File: config.mk
export PLATFORM = asap7
export DESIGN_NAME = pwm_voice_bank
export DESIGN_NICKNAME = d
export VERILOG_FILES = /design/src/rtl/synth_pkg.sv /design/src/rtl/pwm_voice.sv /design/src/rtl/pwm_voice_bank.sv
export SDC_FILE = /design/constraint.sdc
export NUM_CORES = 1
export LEC_CHECK = 0
export BUFFER_PORTS_ARGS = -buffer_cell BUFx2_ASAP7_75t_R
export CAP_MARGIN = 10
export CORE_MARGIN = 2.5
export CORE_UTILIZATION = 55
export CORNER = BC
export DETAILED_ROUTE_END_ITERATION = 8
export PLACE_DENSITY = 0.74
export SKIP_LAST_GASP = 1
export SLEW_MARGIN = 10
export SYNTH_ARGS = -nofsm -noshare
export SYNTH_HDL_FRONTEND = slang
export SYNTH_HIERARCHICAL = 1
export SYNTH_MINIMUM_KEEP_SIZE = 0
export SYNTH_SLANG_ARGS = --single-unit
export TNS_END_PERCENT = 20
File: constraint.sdc
# times in ps, capacitances in fF
create_clock -name clk_io -period 610 [get_ports clk_io]
set_input_delay 183 -clock clk_io [delete_from_list [all_inputs] [get_ports clk_io]]
set_output_delay 183 -clock clk_io [all_outputs]
set_load 5 [all_outputs]
File: src/rtl/synth_pkg.sv
// Shared constants for the PWM voice bank: channel count, carrier range,
// register address map and field widths.
package synth_pkg;

  localparam int NUM_CH      = 8;
  localparam int CARRIER_MAX = 254;

  localparam int ADDR_W      = 4;
  localparam int DATA_W      = 16;
  localparam int PERIOD_W    = 16;
  localparam int VOL_W       = 8;
  localparam int CARRIER_W   = 8;

  localparam int PERIOD_BASE = 0;
  localparam int VOL_BASE    = 8;

  // Register address of channel ch within the bank starting at base.
  function automatic logic [ADDR_W-1:0] ch_addr(input int base, input int ch);
    return ADDR_W'(base + ch);
  endfunction

endpackage

File: src/rtl/pwm_voice.sv
// One voice: period/volume registers, half-period tone counter, square-wave
// phase and the registered carrier compare that forms the PWM output.
module pwm_voice
  import synth_pkg::*;
(
  input  logic                 i_clk,
  input  logic                 i_rst,
  input  logic                 i_period_we,
  input  logic                 i_vol_we,
  input  logic [DATA_W-1:0]    i_wr_data,
  input  logic [CARRIER_W-1:0] i_carrier,
  output logic                 o_pwm,
  output logic                 o_tone
);

  logic [PERIOD_W-1:0] r_period;
  logic [PERIOD_W-1:0] r_cnt;
  logic [VOL_W-1:0]    r_vol;
  logic                r_phase;
  logic                r_pwm;
  logic                r_tone;

  logic                w_silent;
  logic                w_terminal;

  assign w_silent   = (r_period == '0);
  assign w_terminal = (r_cnt == r_period - PERIOD_W'(1));

  always_ff @(posedge i_clk or posedge i_rst) begin
    if (i_rst) begin
      r_period <= '0;
      r_cnt    <= '0;
      r_vol    <= '0;
      r_phase  <= 1'b0;
      r_pwm    <= 1'b0;
      r_tone   <= 1'b0;
    end else begin
      if (i_vol_we) begin
        r_vol <= i_wr_data[VOL_W-1:0];
      end

      // A period write restarts the half-period count but keeps the phase,
      // and it overrides a terminal-count toggle landing on the same edge.
      if (i_period_we) begin
        r_period <= i_wr_data[PERIOD_W-1:0];
        r_cnt    <= '0;
      end else if (w_silent) begin
        r_cnt    <= '0;
        r_phase  <= 1'b0;
      end else if (w_terminal) begin
        r_cnt    <= '0;
        r_phase  <= ~r_phase;
      end else begin
        r_cnt    <= r_cnt + PERIOD_W'(1);
      end

      r_tone <= r_phase;
      r_pwm  <= r_phase & (i_carrier < r_vol);
    end
  end

  assign o_pwm  = r_pwm;
  assign o_tone = r_tone;

endmodule

File: src/rtl/pwm_voice_bank.sv
// Bank of square-wave PWM voices sharing one amplitude carrier counter;
// decodes core register writes into per-channel period and volume strobes.
module pwm_voice_bank #(
  parameter int NUM_CH      = synth_pkg::NUM_CH,
  parameter int CARRIER_MAX = synth_pkg::CARRIER_MAX
) (
  input  logic                           clk_io,
  input  logic                           reset_io,
  input  logic                           wr_en_i,
  input  logic [synth_pkg::ADDR_W-1:0]   wr_addr_i,
  input  logic [synth_pkg::DATA_W-1:0]   wr_data_i,
  output logic [NUM_CH-1:0]              pwm_o,
  output logic [NUM_CH-1:0]              tone_o
);

  import synth_pkg::*;

  logic [CARRIER_W-1:0] r_carrier;
  logic [NUM_CH-1:0]    w_period_we;
  logic [NUM_CH-1:0]    w_vol_we;
  logic [NUM_CH-1:0]    w_pwm;
  logic [NUM_CH-1:0]    w_tone;

  // Carrier runs 0..CARRIER_MAX so a volume of 255 never drops out.
  always_ff @(posedge clk_io or posedge reset_io) begin
    if (reset_io) begin
      r_carrier <= '0;
    end else if (r_carrier == CARRIER_W'(CARRIER_MAX)) begin
      r_carrier <= '0;
    end else begin
      r_carrier <= r_carrier + CARRIER_W'(1);
    end
  end

  always_comb begin
    w_period_we = '0;
    w_vol_we    = '0;
    for (int n = 0; n < NUM_CH; n++) begin
      w_period_we[n] = wr_en_i && (wr_addr_i == ch_addr(PERIOD_BASE, n));
      w_vol_we[n]    = wr_en_i && (wr_addr_i == ch_addr(VOL_BASE, n));
    end
  end

  for (genvar g = 0; g < NUM_CH; g++) begin : g_voice
    pwm_voice u_voice (
      .i_clk       (clk_io),
      .i_rst       (reset_io),
      .i_period_we (w_period_we[g]),
      .i_vol_we    (w_vol_we[g]),
      .i_wr_data   (wr_data_i),
      .i_carrier   (r_carrier),
      .o_pwm       (w_pwm[g]),
      .o_tone      (w_tone[g])
    );
  end

  assign pwm_o  = w_pwm;
  assign tone_o = w_tone;

endmodule

## Word-level counts from Yosys, hierarchy flattened

Index checks and enable logic that the tools add are counted.

- Equality and inequality tests: 24
- Add/sub/neg operators: 17
- Reduce and logical (&&, ||, !) cells: 41
- Order comparisons: 8
- Multiplexer cells: 41
- Bitwise gates (word level): 24

Operators by type and width:

| operator | number |
|---|---|
| 2-to-1 mux 16 bit | 24 |
| adder 16 x 1 -> 16 bit (second input constant) | 8 |
| equality test 16 bit | 8 |
| logical NOT 16 bit | 8 |
| subtractor 16 x 1 -> 16 bit (second input constant) | 8 |
| < comparator 8 bit | 8 |
| equality test 4 bit (second input constant) | 8 |
| equality test 4 x 3 -> 1 bit (second input constant) | 4 |
| logical AND 1 bit | 16 |
| 2-to-1 mux 1 bit | 16 |
| NOT 1 bit | 16 |
| AND reduction 2 bit | 8 |
| nonzero test 2 bit | 8 |
| adder 8 x 1 -> 8 bit (second input constant) | 1 |
| AND 1 bit | 8 |
| equality test 4 x 2 -> 1 bit (second input constant) | 2 |
| equality test 8 bit (second input constant) | 1 |
| 2-to-1 mux 8 bit | 1 |
| equality test 4 x 1 -> 1 bit (second input constant) | 1 |
| logical NOT 4 bit | 1 |

- Word-level logic and storage cells: 204
- Output and inout port bits: 16
- Input bits: 23
- Register bits after elaboration: 352

## Longest topological paths before layout

- Word-level depth: 5
- Depth in mapped cells: 9
- Mapped depth without buffers: 8

## Cells and area by module

Netlist, hierarchy kept.

By module, submodules not included:

| module | times used | area an instance (um^2) | sequential area each (um^2) | cells an instance |
|---|---|---|---|---|
| pwm_voice | 8 | 36.392 | 16.300 | 229 |
| pwm_voice_bank | 1 | 8.179 | 3.033 | 68 |

## Worst setup path before layout

No wires, ideal clock.

- Path kind: input -> register
- Start: in wr_en_i
- End: reg g_voice[5].u_voice.r_period[4]
- Path buffers: 2
- Setup slack: 252.4 ps
- Library setup time: 14.7 ps
- Stages: 7
- Data required time: 595.3 ps
- Arrival: 342.9 ps
- Path through: BUFx2 -> AND3x1 -> AND3x1 -> INVx1 -> BUFx2 -> NAND2x1 -> OA21x2

- Cells in the longest elaborated chain, start to end: 1

Ends and longest elaborated chain:

| element | line | source |
|---|---|---|
| from (decl) | pwm_voice_bank.sv:9 | `input logic wr_en_i,` |
| logical AND 1 bit | pwm_voice_bank.sv:39 | `w_period_we[n] = wr_en_i && (wr_addr_i == ch_addr(PERIOD_BASE, n));` |
| via w_period_we[5] | pwm_voice_bank.sv:19 | `logic [NUM_CH-1:0] w_period_we;` |
| to (signal assigned) | pwm_voice.sv:45 | `r_period <= i_wr_data[PERIOD_W-1:0];` |
| to (decl) | pwm_voice.sv:16 | `logic [PERIOD_W-1:0] r_period;` |

The timed path passes the listed nets, and every way through them passes these cells.
A chain may end at the register's enable or synchronous reset.

## Worst setup path in the final report

- Start: in wr_addr_i[0] (netlist bit)
- End: reg g_voice[6].u_voice.r_period[3]

- Cells in the longest elaborated chain, start to end: 2

Ends and longest elaborated chain:

| element | line | source |
|---|---|---|
| from (decl) | pwm_voice_bank.sv:10 | `input logic [synth_pkg::ADDR_W-1:0] wr_addr_i,` |
| equality test 4 x 3 -> 1 bit | pwm_voice_bank.sv:39 |  |
| logical AND 1 bit | pwm_voice_bank.sv:39 |  |
| via w_period_we[6] | pwm_voice_bank.sv:19 |  |
| to (signal assigned) | pwm_voice.sv:45 |  |
| to (decl) | pwm_voice.sv:16 |  |

The timed path passes the listed nets, and every way through them passes these cells.

==> impl_metrics.tcl <==
set metrics [dict create \
    nFillCells 2705 \
    criticalPathCategory "primary input to flop" \
    seqPwrFrac_pct 44.5 \
    grt-ovfl-total 0 \
    cts_tree "built" \
    drtIter0Drc 445 \
    m3_wirelength_um 2890 \
    path_cells "BUFx2, INVx1, AND3x1, AND3x1, INVx1, NAND2x1, OA21x2" \
    die-area_sq_um 802 \
    tns_ps 0 \
    start_util_pct 56.0 \
    viasPerCell 7.73 \
    final_nets 2261 \
    cts_resized 0 \
    cpMaxStageDelayCell "INVx1" \
    synth-simple-area-share_pct 23.1 \
    routed_wl_um 5560 \
    synth-xor-area-share_pct 12.1 \
    wirelength_m2_um 2050 \
    ys_seq_elements 352 \
    synth_comb_area_leader "simple AND/OR/NAND/NOR gates" \
    p_leak_nw 178 \
    synth_compound_area_share_pct 14.4 \
    syn2layout_area_growth_pct 8.18 \
    power.density_mw_per_mm2 8400 \
    drc_errors 0 \
    cp.depth 7 \
    numPortBuffers 38 \
    crit_path_start_kind "primary input" \
    n_antenna_cell 0 \
    cts-root-buf "BUFx8" \
    numCtsBuffers 19 \
    p_clk_share_pct 22.5 \
    fmax_mhz 2720 \
    worst_clock_skew_ps 7.83 \
    rr_startpoint "g_voice[7].u_voice/r_cnt[1]" \
    wire_per_inst_um 2.30 \
    max-vdd-ir-drop_v 0.00281 \
    hold_viol_final 0 \
    first_pass_iters 4 \
    critPathRequiredTime_ps 664 \
    fin_ws_ps 243 \
    timing.final.crit_period_ps 367 \
    wl_m4_um 500 \
    setup_viol 0 \
    clk_latency_ps 71 \
    gp_congestion 0.571 \
    pre_cts_ws_ps 180 \
    crit_buf_inv 3 \
    crit_end "g_voice[6].u_voice/r_period[3]" \
    crit_path_end_kind "flop" \
    dpl_cell_area_sq_um 316 \
    design_area_sq_um 324 \
    fp-row-count 85 \
    core_sq_um 534 \
    worst_pin_slew_ps 209 \
    cts_setup_buffers 0 \
    yosysSeqAreaShare_pct 44.6 \
    startpoint "wr_addr_i[0]" \
    relSlewSlack_pct 34.8 \
    hold_buffers 0 \
    slew_violations 0 \
    grt_pass1_wl_um 8800 \
    grt_max_degree 44 \
    status "complete, no violations" \
    ant_nets 0 \
    via_count 18700 \
    syn_area_per_cell_sq_um 0.158 \
    cts_buffer_depth 3 \
    drive_gt1_share_pct 32.8 \
    finalCritPeriodShare_pct 60.2 \
    clock-sinks 352 \
    synthAdderAreaFrac_pct 1.75 \
    reg2reg_slack_ps 302 \
    cap_violations 0 \
    reg2reg_to "g_voice[7].u_voice/r_cnt[15]" \
    rsz0062_at_grt "false" \
    synth_cell_types 36 \
    path_clk_slew_ps 15 \
    ios 39 \
    hp-class "flop to flop" \
    holdPathStages 1 \
    cpPeakStageDelay_ps 81 \
    worstRegToRegCells 7 \
    p_sw_share_pct 32.4 \
    combinationalPowerShare_pct 33.1 \
    syn-cell-area_sq_um 299 \
    finalPower_w 0.00272 \
    hpwlAfterDp_um 3820 \
    first_global_vias 16900 \
    cp_max_fo 33 \
    p_sw_w 0.000880 \
    grtUsageTotal_pct 8.23 \
    chipHeight_um 28.3 \
    syn-instance-count 1900 \
    yosysWarningCount 40 \
    die_w_um 28.3 \
    ys.flop_type "DFFASRHQNx1" \
    synthArstFlopShare_pct 100 \
    crit_family "buffers and inverters" \
    arrival_ps 421 \
    final_util_pct 60.6 \
    htreeDepth 1 \
    p_int_w 0.00184 \
]
==> kinds of logic after synthesis <==
kind of cell / after synthesis
adders and majority gates: 40
and+or+nand+nor: 698
AOI/OAI and AO/OA: 390
DFF: 352
other: 9
xor gates and xnor gates: 225
buffers and inverters: 186
==> per-stage QoR <==
stage	std cells	hold WS [ps]
after floorplan	2243	38.3
after global placement	2381	41.3
after detailed placement	2383	42.1
after CTS	2416	39.8
after global routing	2420	43.2
final	2420	39.1
==> per-layer routing <==
metal / part of all wire [%] / vias to the layer above / GRT usage (%)
M1: - / 6880 / -
M2: 37 / 10900 / 19.9
M3: 52 / 871 / 17.6
M4: 9.0 / 77 / 1.11
M5: 2.2 / 0 / 1.25
M6: 0 / 0 / 0
M7: 0 / - / 0
==> worst reg2reg max path, delay by kind of cell, from the launching register on <==
family        cells  stage delay [ps]
xor+xnor          1               27
flops             1               63
simple gates      6              199
==> synthesized netlist by cell type (all sizes together), types with 25 or more instances <==
library cell	instances	area [sq um]
DFFASRHQN	352	133
NAND2	218	19.1
OA21	216	22.0
AND3	163	14.3
XNOR2	129	20.7
INV	111	4.86
XOR2	96	15.4
AND2	92	8.51
BUF	75	6.98
OAI21	66	7.70
AND4	57	5.82
AO21	49	4.29
MAJ	40	5.25
AND5	38	4.43
OR3	33	3.59
NOR3	25	5.06
OR2	25	2.89
==> flip-flops by register name (all words and copies together) (netlist names) <==
name,count
g_voice.u_voice/o_pwm,8
g_voice.u_voice/r_phase,8
g_voice.u_voice/o_tone,8
g_voice.u_voice/r_cnt,128
r_carrier,8
g_voice.u_voice/r_period,128
g_voice.u_voice/r_vol,64
==> layout make-up <==
type	count	area, sq um	share of cell area (%)
Timing Repair Buffer	49	4.40	1.36
Clock buffer	26	6.43	1.99
Clock inverter	7	0.685	0.212
Tie cell	352	15.4	4.75
Tap cell	170	4.96	1.53
Inverter	111	4.86	1.50
Multi-Input combinational cell	1353	154	47.4
Sequential cell	352	133	41.2
==> power groups by stage <==
stage	logic [W]	registers (W)	clock network, W
after floorplan	0.000911	0.00116	0
after global placement	0.000878	0.00122	0
after detailed placement	0.000893	0.00123	0
after CTS	0.000896	0.00121	0.000613
after global routing	0.000934	0.00123	0.000638
final	0.000899	0.00121	0.000610
==> how the worst min path moves through the flow <==
stage	startpoint	endpoint	slack, ps
floorplan	g_voice[0].u_voice/r_phase	g_voice[0].u_voice/o_tone	38
global placement	g_voice[3].u_voice/r_phase	g_voice[3].u_voice/o_tone	41
detailed placement	g_voice[3].u_voice/r_phase	g_voice[3].u_voice/o_tone	42
CTS	g_voice[0].u_voice/r_phase	g_voice[0].u_voice/o_tone	40
global route	g_voice[0].u_voice/r_phase	g_voice[0].u_voice/o_tone	43
finish	g_voice[6].u_voice/r_phase	g_voice[6].u_voice/o_tone	39
==> cell usage in the layout, fill, tap and decap left out, types with 18 or more instances in the layout <==
master / n
OAI21x1: 66
INVx1: 111
NAND2x1: 218
OA21x2: 216
OR5x1: 19
MAJx2: 40
AND5x1: 38
DFFASRHQNx1: 352
XOR2x2: 96
TIEHIx1: 352
AO21x1: 49
OA211x2: 18
XNOR2x2: 129
AND4x1: 57
AND2x2: 84
BUFx2: 43
AND3x1: 163
Power figures use the tool's default switching activity.
